==> config.mk <==
export PLATFORM = asap7
export DESIGN_NAME = traffic_light_seq
export DESIGN_NICKNAME = d
export VERILOG_FILES = /design/src/rtl/traffic_light_seq.sv
export SDC_FILE = /design/constraint.sdc
export NUM_CORES = 1
export LEC_CHECK = 0
export ABC_AREA = 0
export BUFFER_PORTS_ARGS = -buffer_cell BUFx2_ASAP7_75t_R
export CAP_MARGIN = 10
export CORE_MARGIN = 2.5
export CORE_UTILIZATION = 45
export CORNER = TC
export CTS_BUF_LIST = BUFx4_ASAP7_75t_R BUFx8_ASAP7_75t_R
export CTS_CLUSTER_SIZE = 25
export DETAILED_ROUTE_END_ITERATION = 10
export GPL_ROUTABILITY_DRIVEN = 0
export PLACE_DENSITY = 0.63
export SYNTH_ARGS = -nofsm -noshare
export SYNTH_HDL_FRONTEND = slang
export SYNTH_SLANG_ARGS = --single-unit
==> constraint.sdc <==
# times in ps, capacitances in fF
create_clock -name clk_i -period 530 [get_ports clk_i]
set_input_delay 106 -clock clk_i [delete_from_list [all_inputs] [get_ports clk_i]]
set_output_delay 106 -clock clk_i [all_outputs]
set_load 0.5 [all_outputs]
==> src/rtl/traffic_light_seq.sv <==
// Purpose : timed traffic-light sequencer, INIT(WHITE) -> GREEN -> YELLOW -> RED -> GREEN ...
// Latency : new color/remain/phase_start appear one clock after the terminating tick edge
// Backpr. : none; en_i low freezes prescaler, phase counter, state and pedestrian latch
//
// Ports:
//   clk_i         system clock
//   rst_ni        asynchronous active-low reset
//   en_i          run enable, freezes all counting when low
//   ped_req_i     pedestrian request, level-sampled every clock
//   color_o       WHITE 2'b00, RED 2'b01, GREEN 2'b10, YELLOW 2'b11
//   remain_o      ticks remaining in the current phase
//   phase_start_o one-clock pulse in the first clock of a new phase
//   ped_pend_o    latched pedestrian request pending
module traffic_light_seq #(
  parameter int TICK_DIV  = 50_000_000,
  parameter int INIT_T    = 2,
  parameter int GREEN_T   = 10,
  parameter int YELLOW_T  = 3,
  parameter int RED_T     = 8,
  parameter int MIN_GREEN = 4,
  parameter int CNT_W     = 8
) (
  input  logic             clk_i,
  input  logic             rst_ni,
  input  logic             en_i,
  input  logic             ped_req_i,
  output logic [1:0]       color_o,
  output logic [CNT_W-1:0] remain_o,
  output logic             phase_start_o,
  output logic             ped_pend_o
);

  localparam int PW = $clog2(TICK_DIV);

  localparam logic [1:0] C_WHITE  = 2'b00;
  localparam logic [1:0] C_RED    = 2'b01;
  localparam logic [1:0] C_GREEN  = 2'b10;
  localparam logic [1:0] C_YELLOW = 2'b11;

  typedef enum logic [1:0] {
    S_INIT   = 2'd0,
    S_GREEN  = 2'd1,
    S_YELLOW = 2'd2,
    S_RED    = 2'd3
  } state_t;

  state_t           state_q, state_d;
  logic [PW-1:0]    presc_q, presc_d;
  logic [CNT_W-1:0] elapsed_q, elapsed_d;
  logic [CNT_W-1:0] remain_q, remain_d;
  logic             ped_pend_q, ped_pend_d;
  logic             phase_start_q, phase_start_d;
  logic             tick;
  logic             advance;

  // Phase duration minus one, used both for the terminating compare and remain_o.
  function automatic logic [CNT_W-1:0] dur_m1(input state_t s);
    case (s)
      S_INIT:   dur_m1 = CNT_W'(INIT_T - 1);
      S_GREEN:  dur_m1 = CNT_W'(GREEN_T - 1);
      S_YELLOW: dur_m1 = CNT_W'(YELLOW_T - 1);
      S_RED:    dur_m1 = CNT_W'(RED_T - 1);
      default:  dur_m1 = CNT_W'(INIT_T - 1);
    endcase
  endfunction

  assign tick = en_i && (presc_q == PW'(TICK_DIV - 1));

  always_ff @(posedge clk_i or negedge rst_ni) begin
    if (!rst_ni) begin
      state_q       <= S_INIT;
      presc_q       <= '0;
      elapsed_q     <= '0;
      remain_q      <= CNT_W'(INIT_T - 1);
      ped_pend_q    <= 1'b0;
      phase_start_q <= 1'b0;
    end else begin
      state_q       <= state_d;
      presc_q       <= presc_d;
      elapsed_q     <= elapsed_d;
      remain_q      <= remain_d;
      ped_pend_q    <= ped_pend_d;
      phase_start_q <= phase_start_d;
    end
  end

  always_comb begin
    state_d   = state_q;
    elapsed_d = elapsed_q;
    presc_d   = presc_q;
    advance   = 1'b0;

    if (en_i) begin
      presc_d = tick ? '0 : presc_q + PW'(1);
    end

    if (tick) begin
      case (state_q)
        S_INIT: begin
          if (elapsed_q == dur_m1(S_INIT)) begin
            state_d = S_GREEN;
            advance = 1'b1;
          end
        end
        S_GREEN: begin
          // Pedestrian cut uses the registered latch, so a request seen on
          // this tick only shortens GREEN from the next tick on.
          if ((elapsed_q == dur_m1(S_GREEN)) ||
              (ped_pend_q && (elapsed_q >= CNT_W'(MIN_GREEN - 1)))) begin
            state_d = S_YELLOW;
            advance = 1'b1;
          end
        end
        S_YELLOW: begin
          if (elapsed_q == dur_m1(S_YELLOW)) begin
            state_d = S_RED;
            advance = 1'b1;
          end
        end
        S_RED: begin
          if (elapsed_q == dur_m1(S_RED)) begin
            state_d = S_GREEN;
            advance = 1'b1;
          end
        end
        default: begin
          state_d = S_INIT;
          advance = 1'b1;
        end
      endcase
      elapsed_d = advance ? '0 : elapsed_q + CNT_W'(1);
    end

    remain_d      = dur_m1(state_d) - elapsed_d;
    phase_start_d = advance;

    // Clearing on RED entry takes priority over a same-clock request.
    ped_pend_d = ped_pend_q;
    if (en_i) begin
      if (advance && (state_d == S_RED)) begin
        ped_pend_d = 1'b0;
      end else if (ped_req_i && (state_q != S_RED)) begin
        ped_pend_d = 1'b1;
      end
    end
  end

  always_comb begin
    color_o = C_WHITE;
    case (state_q)
      S_INIT:   color_o = C_WHITE;
      S_GREEN:  color_o = C_GREEN;
      S_YELLOW: color_o = C_YELLOW;
      S_RED:    color_o = C_RED;
      default:  color_o = C_WHITE;
    endcase
  end

  assign remain_o      = remain_q;
  assign phase_start_o = phase_start_q;
  assign ped_pend_o    = ped_pend_q;

endmodule

### After elaboration in Yosys (flattened, before gate mapping)

Cells that the tools add are included.

| operators by class | value |
|---|---|
| add/sub/neg operators | 3 |
| multiply operators | 0 |
| div/mod/pow operators | 0 |
| $lt $le $gt $ge | 1 |
| equality and inequality tests | 12 |
| shift operators | 0 |
| muxes and demuxes | 20 |
| bitwise logic cells | 0 |
| reductions and logical operators | 9 |

Operators with widths:

| operator | count |
|---|---|
| one-hot mux 8 bit (4 select lines) | 1 |
| adder 26 x 1 -> 26 bit (second input constant) | 1 |
| equality test 26 bit (second input constant) | 1 |
| 2-to-1 mux 26 bit | 1 |
| 2-to-1 mux 8 bit | 2 |
| one-hot mux 2 bit (4 select lines) | 2 |
| 2-to-1 mux 2 bit | 5 |
| adder 8 x 1 -> 8 bit (second input constant) | 1 |
| equality test 2 bit (second input constant) | 4 |
| equality test 8 x 1 -> 1 bit (second input constant) | 1 |
| equality test 8 x 2 -> 1 bit (second input constant) | 1 |
| equality test 8 x 3 -> 1 bit (second input constant) | 1 |
| equality test 8 x 4 -> 1 bit (second input constant) | 1 |
| >= comparator 8 x 2 -> 1 bit (second input constant) | 1 |
| 2-to-1 mux 1 bit | 8 |
| subtractor 8 bit | 1 |
| equality test 2 x 1 -> 1 bit (second input constant) | 2 |
| logical AND 1 bit | 4 |
| zero test 2 bit | 2 |
| one-hot mux 1 bit (4 select lines) | 1 |
| inequality test 2 bit (second input constant) | 1 |
| AND reduction 2 bit | 1 |
| nonzero test 2 bit | 1 |
| logical OR 1 bit | 1 |

| storage, ports and cells | value |
|---|---|
| bits in registers | 46 |
| latch bits | 0 |
| bits in writable memories | 0 |
| memory bits (read-only) | 0 |
| input bits | 4 |
| memories kept | 0 |

### Logic depth before layout (Yosys ltp)

Gate-level depths: netlist of the first run.

| logic depth | value |
|---|---|
| depth in word-level cells | 10 |
| depth in mapped cells | 14 |
| depth with buffers taken out | 12 |

### Worst setup path before layout of the first run

Ideal clock, no wire load.

| timing | value |
|---|---|
| kind | input to register |
| start | input en_i |
| end | register remain_q[7], in the netlist remain_o[7] |
| arrival time | 478.2 ps |
| path slack | 33.0 ps |
| stages on the path | 13 |
| cell sequence | INVx1 -> OR5x1 -> OR2x2 -> OA31x2 -> OR2x2 -> BUFx2 -> OR2x2 -> NOR2x1 -> FAx1 -> OA211x2 -> OA31x2 -> AND2x2 -> XNOR2x2 |

| on the way | value |
|---|---|
| word-level cells in the longest chain between the ends | 5 |
| elaborated cells between the ends (all ways) | 9 |

RTL lines:

| element | line | text |
|---|---|---|
| start: declaration | 25 | `input logic en_i,` |
| logical AND 1 bit (*) | 67 | `assign tick = en_i && (presc_q == PW'(TICK_DIV - 1));` |
| 2-to-1 mux 2 bit | 97 | `if (tick) begin` |
| equality test 2 bit (tied with other cells) | 58 | `case (s)` |
| one-hot mux 8 bit (4 select lines) | 58 |  |
| subtractor 8 bit (*) | 134 | `remain_d = dur_m1(state_d) - elapsed_d;` |
| via remain_d[7] | 50 | `logic [CNT_W-1:0] remain_q, remain_d;` |
| end signal: assignment | 74 | `remain_q <= CNT_W'(INIT_T - 1);` |
| end signal: assignment | 81 | `remain_q <= remain_d;` |
| end: declaration | 50 |  |

Mark *: on every way through the listed nets, which the timed path passes. The rest lies on a longest branch. The select of a mux whose other input is x is not followed.
A chain may end at the register's enable or synchronous reset.

### Worst setup path in the final report of the first run

| timing | value |
|---|---|
| start | register presc_q[1] |
| end | register remain_q[7], in the netlist remain_o[7] |

| on the way | value |
|---|---|
| word-level cells in the longest chain between the ends | 6 |
| elaborated cells between the ends (all ways) | 10 |

RTL lines:

| element | line | text |
|---|---|---|
| start: declaration | 48 | `logic [PW-1:0] presc_q, presc_d;` |
| start signal: assignment | 79 | `presc_q <= presc_d;` |
| equality test 26 bit (*) | 67 |  |
| logical AND 1 bit (*) | 67 |  |
| 2-to-1 mux 2 bit | 97 |  |
| equality test 2 bit (tied with other cells) | 58 |  |
| one-hot mux 8 bit (4 select lines) | 58 |  |
| subtractor 8 bit (*) | 134 |  |
| via remain_d[7] | 50 |  |

Marked as above.

==> results of run 1 <==
placed cells by master, fill, tap and decap left out, types with 2 or more instances in the layout:
| master | count |
|---|---|
| NAND2x1 | 7 |
| INVx1 | 28 |
| NOR3x1 | 4 |
| AND4x1 | 4 |
| DFFASRHQNx1 | 46 |
| BUFx3 | 11 |
| OA21x2 | 2 |
| AND2x2 | 15 |
| XOR2x2 | 12 |
| AND5x1 | 3 |
| OAI21x1 | 9 |
| OA31x2 | 5 |
| OA211x2 | 6 |
| BUFx2 | 15 |
| OR4x1 | 10 |
| AND3x1 | 10 |
| OA22x2 | 2 |
| INVx2 | 3 |
| BUFx4 | 5 |
| TIEHIx1 | 46 |
| NOR2x1 | 9 |
| AOI211x1 | 2 |
| OR3x1 | 20 |
| XNOR2x2 | 17 |
| OR5x1 | 6 |
| OR2x2 | 11 |
report_power, final:
part           internal (mW)  switching [mW]  total, mW  leakage [nW]
Sequential             0.105          0.0174      0.122          8.29
Clock                 0.0189          0.0334     0.0523         0.776
Combinational         0.0291          0.0227     0.0518          21.7
Total                  0.153          0.0735      0.226          30.8
logic make-up after synthesis:
kind of cell | after synthesis | synth area share
buffers and inverters | 37 | 0.0496
adder cells (fa/ha/maj) | 1 | 0.00538
AO/OA/AOI/OAI | 29 | 0.109
AND/OR/NAND/NOR | 100 | 0.253
flip-flops | 46 | 0.460
XOR/XNOR | 29 | 0.123
other | 1 | 0.00115
routing by layer:
| metal | share of wire | vias to the layer above | GRT usage |
|---|---|---|---|
| M3 | 0.49 | 83 | 0.0782 |
| M5 | 0.023 | 0 | 0.0128 |
| M2 | 0.44 | 1376 | 0.0958 |
| M6 | 0 | 0 | 0 |
| M1 | - | 920 | - |
| M4 | 0.050 | 15 | 0.00839 |
| M7 | 0 | - | 0 |
flip-flops by register name, indices dropped and copies added (netlist names):
name           cells
elapsed_q          8
ped_pend_o         1
phase_start_o      1
presc_q           26
remain_o           8
state_q            2
worst max-delay path by stage:
| stage | from | cells past startpoint | endpoint | slack, ps |
|---|---|---|---|---|
| 2_1_floorplan | en_i | 13 | remain_o[7] | 33 |
| 3_3_place_gp | en_i | 13 | remain_o[6] | 18 |
| 3_5_place_dp | en_i | 13 | remain_o[7] | 14 |
| 4_1_cts | presc_q[1] | 12 | remain_o[7] | 29 |
| 5_1_grt | presc_q[1] | 12 | remain_o[7] | 14 |
| 6_report | presc_q[1] | 12 | remain_o[7] | 29 |
layout make-up:
| class | count | area (um2) |
|---|---|---|
| Inverter | 29 | 1.28 |
| Fill cell | 435 | 37.3 |
| Multi-Input combinational cell | 159 | 18.6 |
| Sequential cell | 46 | 17.4 |
| Clock inverter | 3 | 0.190 |
| Tie cell | 46 | 2.01 |
| Clock buffer | 5 | 0.510 |
| Timing Repair Buffer | 26 | 2.06 |
| Tap cell | 66 | 1.92 |
stage by stage:
| stage | hold slack [ps] | util |
|---|---|---|
| floorplan | 68.5 | - |
| global placement | 71.8 | 0.532 |
| detailed placement | 71.2 | 0.532 |
| CTS | 65.4 | 0.541 |
| global route | 64.9 | 0.541 |
| finish | 62.2 | 0.541 |
worst max-delay path, stage by stage (launching register included):
cell	delay, ps
DFFASRHQNx1	76
OR4x1	42
OR5x1	58
NOR2x1	33
AND2x2	36
XNOR2x2	36
OR2x2	29
NOR2x1	17
FAx1	27
OA211x2	49
OA31x2	28
AND2x2	23
XNOR2x2	28
==> impl_metrics.tcl, run 1 <==
set metrics [dict create \
    finalCriticalPeriod_ps 501 \
    cts_sinks 46 \
    fin_area_um2 44.0 \
    hp-class "input pin to async pin" \
    synth_top_cells_by_count "DFFASRHQNx1, INVx1, OR3x1, XNOR2x2, AND2x2" \
    grt_setup_unrepaired "no" \
    avgSynthCellArea_um2 0.156 \
    grt_max_degree 29 \
    ys_types 30 \
    track_usage 0.0403 \
    fin_skew_ps 4.87 \
    drive_above_1_share 0.338 \
    path_class "register to register" \
    setup_tns_ps 0 \
    instances_no_fill 380 \
    worst_pin_slew_ps 132 \
    crit_arrival_ps 544 \
    die_x_um 14.2 \
    synthTopCellsByArea "DFFASRHQNx1, XNOR2x2, XOR2x2" \
    viasPerCell 6.30 \
    dp_hpwl_um 492 \
    placed_area_um2 43.3 \
    place_ws_ps 14.0 \
    synth_area_leader_cell "DFFASRHQNx1" \
    timing.rr.end "remain_o[7]" \
    grt_pass1_vias 2212 \
    cts_resized 0 \
    coreArea_um2 81.3 \
    port_buffers 15 \
    setup_viol 0 \
    reg2reg_setup_slack_ps 29 \
    clock_latency_ps 59 \
    finalCritPeriodShare 0.946 \
    max_freq_mhz 2000 \
    syn_inst 243 \
    yosysMostFrequentCell "DFFASRHQNx1" \
    num_antenna_cells 0 \
    drt_iter0_drc 51 \
    cts_max_level 2 \
    finalPower_mw 0.226 \
    cts_tree "done" \
    route.m3.wl_um 312 \
    async_flop_share 1.00 \
    yosysWarnings 1 \
    io_pins 16 \
    ctsRootBufferMaster "BUFx4" \
    worstSetupStartpointType "register" \
    avgRoutedWirePerCell_um 1.69 \
    crit_fanout 7 \
    ant_nets 0 \
    slew_viol_final 0 \
    drtPass1Iterations 4 \
    worst_slack_ps 28.9 \
    synth_top_cell_area_share 0.460 \
    r2r_cells 12 \
    max-slew-margin-rel 0.587 \
    wl_m2_um 283 \
    nNetsFinal 318 \
    postCtsSetupBuffers 0 \
    grt-ovfl-total 0 \
    clockBufferDepth 2 \
    synth_ff_type "DFFASRHQNx1" \
    peakVddDrop_uv 1860 \
    grt_pass1_wl_um 1050 \
    r2r_start "presc_q[1]" \
    leakagePower_nw 30.8 \
    placed_cells 372 \
    cts_buffers 5 \
    status "complete, no violations" \
    vias 2394 \
    synth-seq-cells 46 \
    seq_area_frac_synth 0.460 \
    cp-end-kind "register" \
    cts.reportedPaths.clkPinSlew_ps 28 \
    hold_viol 0 \
    max-cap-violations 0 \
    synth_area_um2 37.9 \
    die_h_um 14.2 \
    power_density_nw_per_um2 5140 \
    start_util 0.466 \
    drt_wl_total_um 643 \
    drc 0 \
    area_delta_synth_final_pct 16.0 \
    hold_buffers 0 \
    wl_m4_um 32 \
    rows 33 \
    dieArea_um2 201 \
    crit_required_ps 573 \
]
No activity file was read; power rests on OpenSTA's default activity.
==> inputs of run 2 (changes only) <==
--- a/config.mk
+++ b/config.mk
@@ -8,14 +8,16 @@
 export ABC_AREA = 0
 export BUFFER_PORTS_ARGS = -buffer_cell BUFx2_ASAP7_75t_R
 export CAP_MARGIN = 10
-export CORE_MARGIN = 2.5
-export CORE_UTILIZATION = 45
+export CELL_PAD_IN_SITES_DETAIL_PLACEMENT = 1
+export CELL_PAD_IN_SITES_GLOBAL_PLACEMENT = 2
+export CORE_MARGIN = 2
+export CORE_UTILIZATION = 44
 export CORNER = TC
 export CTS_BUF_LIST = BUFx4_ASAP7_75t_R BUFx8_ASAP7_75t_R
 export CTS_CLUSTER_SIZE = 25
 export DETAILED_ROUTE_END_ITERATION = 10
 export GPL_ROUTABILITY_DRIVEN = 0
-export PLACE_DENSITY = 0.63
+export PLACE_DENSITY = 0.82
 export SYNTH_ARGS = -nofsm -noshare
 export SYNTH_HDL_FRONTEND = slang
 export SYNTH_SLANG_ARGS = --single-unit
==> run 2 against run 1 <==
Cell area about the same. Global-route usage is 0.84 points higher. First-iteration DRC count fell by 20%. Total power rose by 2.3%. Critical endpoint unchanged. Largest cell class unchanged.
==> impl_metrics.tcl, run 2 (synthesized netlist as in run 1, its figures left out) <==
set metrics [dict create \
    drc 0 \
    hold_viol 0 \
    status "complete, no violations" \
    crit_fanout 7 \
    dieArea_um2 176 \
    avgRoutedWirePerCell_um 1.79 \
    max-slew-margin-rel 0.339 \
    crit_chain "OR4x1 -> OR5x1 -> NOR2x1 -> AND2x2 -> XNOR2x2 -> OR2x2 -> NOR2x1 -> FAx1 -> OA211x2 -> OA31x2 -> AND2x2 -> XNOR2x2" \
    largest_reg_flops 26 \
    cts.reportedPaths.clkPinSlew_ps 26 \
    cp-end-kind "register" \
    setup_tns_ps 0 \
    grt_setup_unrepaired "no" \
    max-cap-violations 0 \
    wl_m4_um 36 \
    start_util 0.464 \
    cts_buffers 5 \
    worst_path_max_delay_cell "DFFASRHQNx1" \
    cts_tree "done" \
    cts_resized 0 \
    fin_skew_ps 3.88 \
    seq_area_um2 17.4 \
    path_class "register to register" \
    die_h_um 13.3 \
    peakVddDrop_uv 1750 \
    wl_m2_um 291 \
    setup_viol 0 \
    grt_max_degree 47 \
    cts_max_level 2 \
    vias 2388 \
    finalCriticalPeriod_ps 503 \
    nNetsFinal 318 \
    area_delta_synth_final_pct 16.0 \
    route.m3.wl_um 341 \
    max_freq_mhz 1990 \
    worst_pin_slew_ps 212 \
    clock_latency_ps 58 \
    crit_arrival_ps 545 \
    coreArea_um2 81.8 \
    track_usage 0.0487 \
    whs_ps 70.6 \
    num_antenna_cells 0 \
    dp_hpwl_um 527 \
    grt_pass1_vias 2298 \
    power_density_nw_per_um2 5260 \
    ant_nets 0 \
    slew_viol_final 0 \
    clockBufferDepth 2 \
    viasPerCell 6.30 \
    nFillCells 552 \
    grt_pass1_wl_um 1120 \
    die_x_um 13.3 \
    drt_wl_total_um 680 \
    hp-class "register to register" \
    io_pins 16 \
    cp_slowest_stage_delay_ps 75 \
    top_register "presc_q" \
    cts_sinks 46 \
    multi_input_area_um2 18.6 \
    postCtsSetupBuffers 0 \
    hold_buffers 0 \
    finalCritPeriodShare 0.950 \
    ctsRootBufferMaster "BUFx4" \
    drive_above_1_share 0.335 \
    rows 33 \
    crit_required_ps 571 \
    port_buffers 15 \
    final_cell_mix "DFFASRHQNx1, TIEHIx1, INVx1" \
    drtPass1Iterations 3 \
    grt-ovfl-total 0 \
    worstSetupStartpointType "register" \
    drt_iter0_drc 41 \
    leakagePower_nw 30.8 \
]
[run 2: metrics by stage]
| step | area [um2] | worst slack, ps | util | power (mW) | instances |
|---|---|---|---|---|---|
| detailed placement | 43.3 | 10.9 | 0.529 | 0.179 | 372 |
| finish | 44.0 | 26.5 | 0.538 | 0.231 | 379 |
| CTS | 44.0 | 26.4 | 0.538 | 0.233 | 379 |
| floorplan | 39.9 | 33.0 | - | 0.164 | 288 |
| global placement | 43.3 | 15.9 | 0.529 | 0.178 | 372 |
| global route | 44.0 | 9.05 | 0.538 | 0.240 | 379 |
[run 2: final cells by class]
cell class | instances | share of cell area
clock buffers | 7 | 0.0162
inverters | 29 | 0.0292
multi-input cells | 159 | 0.422
flip-flops and latches | 46 | 0.396
well taps | 66 | 0.0438
tie cells | 46 | 0.0457
repair buffers | 26 | 0.0467
[run 2: layer usage]
metal,vias up,part of all wire,GRT usage
M7,-,0,0
M6,0,0,0
M5,0,0.016,0.0123
M4,15,0.053,0.0137
M3,73,0.50,0.0984
M2,1381,0.43,0.112
M1,919,-,-
[run 2: path summary, 6_finish.rpt]
kind                             start     endpoint  slack (ps)  cells past startpoint
max                         presc_q[1]  remain_o[7]          27                     12
min                        presc_q[20]  presc_q[20]          71                      2
max reg2reg                 presc_q[1]  remain_o[7]          27                     12
min reg2reg                presc_q[20]  presc_q[20]          71                      2
max in group asynchronous       rst_ni  remain_o[0]         365                      1
min in group asynchronous       rst_ni  remain_o[2]          82                      1
[run 2: critical path: cells and delay by family, from the launching register on]
family          cells  cell delay, ps
simple gates        7             240
compound gates      2              78
flops               1              75
xor+xnor            2              64
fa+ha+maj           1              28
[run 2: report_power, final]
group	switching, mW	internal, mW	total (mW)
clock	0.0311	0.0238	0.0549
combinational	0.0256	0.0304	0.0559
sequential	0.0157	0.105	0.120
==> inputs of run 3 (changes only) <==
--- a/config.mk
+++ b/config.mk
@@ -11,13 +11,13 @@
 export CELL_PAD_IN_SITES_DETAIL_PLACEMENT = 1
 export CELL_PAD_IN_SITES_GLOBAL_PLACEMENT = 2
 export CORE_MARGIN = 2
-export CORE_UTILIZATION = 44
+export CORE_UTILIZATION = 43
 export CORNER = TC
-export CTS_BUF_LIST = BUFx4_ASAP7_75t_R BUFx8_ASAP7_75t_R
+export CTS_BUF_LIST = BUFx16f_ASAP7_75t_R
 export CTS_CLUSTER_SIZE = 25
 export DETAILED_ROUTE_END_ITERATION = 10
 export GPL_ROUTABILITY_DRIVEN = 0
-export PLACE_DENSITY = 0.82
+export PLACE_DENSITY = 0.8
 export SYNTH_ARGS = -nofsm -noshare
 export SYNTH_HDL_FRONTEND = slang
 export SYNTH_SLANG_ARGS = --single-unit
==> run 3 against run 2 <==
Die area up 1.6%. Critical path depth did not move. Register-to-register slack gained 9 ps. Fmax up 1.8%. Hold slack better by 2.1 ps. Core utilization decreased by 0.80 points. Total power up 20%. Wire length increased by 0.74%. Highest routed layer unchanged.
==> impl_metrics.tcl, run 3 (synthesized netlist as in run 1, its figures left out) <==
set metrics [dict create \
    start_util 0.445 \
    worstSetupStartpointType "register" \
    grt-ovfl-total 0 \
    crit_arrival_ps 517 \
    path_class "register to register" \
    clock_latency_ps 41 \
    hold_buffers 0 \
    postCtsSetupBuffers 0 \
    max_freq_mhz 2020 \
    p_int_mw 0.201 \
    cp_slowest_stage_delay_ps 72 \
    vias 2430 \
    p_seq_frac 0.444 \
    ctsRootBufferMaster "BUFx16f" \
    setup_viol 0 \
    cts_tree "done" \
    leakagePower_nw 33.0 \
    p_switching_mw 0.0778 \
    slew_viol_final 0 \
    io_pins 16 \
    cts.reportedPaths.clkPinSlew_ps 12 \
    drc 0 \
    finalCritPeriodShare 0.933 \
    grt_setup_unrepaired "no" \
    hold_viol 0 \
    whs_ps 72.6 \
    drt_iter0_drc 77 \
    viasPerCell 6.36 \
    nNetsFinal 320 \
    drive_above_1_share 0.338 \
    area_delta_synth_final_pct 19.1 \
    final_cell_mix "DFFASRHQNx1, TIEHIx1, INVx1" \
    rows 34 \
    crit_fanout 5 \
    cp-end-kind "register" \
    top_register "presc_q" \
    track_usage 0.0475 \
    cts_resized 0 \
    crit_chain "OR4x1 -> OR5x1 -> NOR2x1 -> BUFx3 -> AND3x1 -> XNOR2x2 -> NOR2x1 -> FAx1 -> OA211x2 -> OA31x2 -> AND2x2 -> XNOR2x2" \
    comb_power_share 0.188 \
    largest_reg_flops 26 \
    p_clk_frac 0.369 \
    die_x_um 13.4 \
    max-slew-margin-rel 0.616 \
    dp_hpwl_um 533 \
    crit_required_ps 553 \
    worst_slack_ps 35.5 \
    place_ws_ps 18.2 \
    sw_frac_of_total 0.279 \
    grt_pass1_vias 2267 \
    dieArea_um2 179 \
    setup_tns_ps 0 \
    num_antenna_cells 0 \
    cts_buffers 5 \
    finalCriticalPeriod_ps 495 \
    max-cap-violations 0 \
    die_h_um 13.4 \
    cts_sinks 46 \
    hp-class "register to register" \
    power_density_nw_per_um2 6160 \
    coreArea_um2 85.3 \
    drt_wl_total_um 685 \
    worst_path_max_delay_cell "DFFASRHQNx1" \
    clockBufferDepth 2 \
    drtPass1Iterations 2 \
    port_buffers 15 \
    ant_nets 0 \
    worst_pin_slew_ps 123 \
    cts_max_level 2 \
    avgRoutedWirePerCell_um 1.79 \
    status "complete, no violations" \
    grt_pass1_wl_um 1100 \
    grt_max_degree 28 \
    peakVddDrop_uv 2060 \
    nFillCells 573 \
    fin_skew_ps 3.38 \
]
## run 3: cell types whose count changed in the layout (fill, tap and decap cells not counted)
| cell | previous run | this run |
|---|---|---|
| BUFx3 | 11 | 13 |
| BUFx16f | 0 | 5 |
| BUFx4 | 7 | 0 |
| INVx2 | 1 | 2 |
## run 3: path summary, 6_finish.rpt
check	startpoint	end	slack [ps]	cells after the start
worst max-delay path	presc_q[1]	remain_o[7]	35	12
worst min-delay path	presc_q[20]	presc_q[20]	73	2
worst max register to register	presc_q[1]	remain_o[7]	35	12
worst min register to register	presc_q[20]	presc_q[20]	73	2
max in group asynchronous	rst_ni	remain_o[3]	360	2
min in group asynchronous	rst_ni	presc_q[5]	82	1
## run 3: stage by stage
stage	instance area (um2)	instances	utilization	power (mW)
after floorplan	39.9	288	-	0.164
after global placement	43.5	376	0.510	0.177
after detailed placement	43.5	376	0.510	0.178
after CTS	45.2	382	0.530	0.281
after global routing	45.2	382	0.530	0.288
final	45.2	382	0.530	0.278
## run 3: layout make-up
class                           instances  area, um2  area share
Multi-Input combinational cell        159       18.6       0.411
Sequential cell                        46       17.4       0.386
Timing Repair Buffer                   28       2.23      0.0494
Tie cell                               46       2.01      0.0445
Tap cell                               68       1.98      0.0439
Clock buffer                            5       1.60      0.0355
Inverter                               29       1.28      0.0284
Clock inverter                          1     0.0583     0.00129
## run 3: power by group through the flow
stage	Clock (mW)	Combinational, mW	Sequential, mW
floorplan	0	0.0398	0.125
global placement	0	0.0517	0.125
detailed placement	0	0.0524	0.125
CTS	0.104	0.0527	0.124
global route	0.108	0.0553	0.125
finish	0.103	0.0522	0.123
## run 3: critical path, delay by kind of cell (launching register included)
| family | cells | cell delay [ps] |
|---|---|---|
| buf+inv | 1 | 26 |
| flops | 1 | 72 |
| fa+ha+maj | 1 | 35 |
| xor+xnor | 2 | 68 |
| simple gates | 6 | 195 |
| compound gates | 2 | 78 |
## run 3: per-layer routing
layer | GRT usage | up-vias | wire [um]
M1 | - | 922 | -
M2 | 0.111 | 1408 | 296
M3 | 0.0949 | 86 | 337
M4 | 0.0126 | 14 | 40
M5 | 0.0113 | 0 | 11
M6 | 0 | 0 | 0
M7 | 0 | - | 0
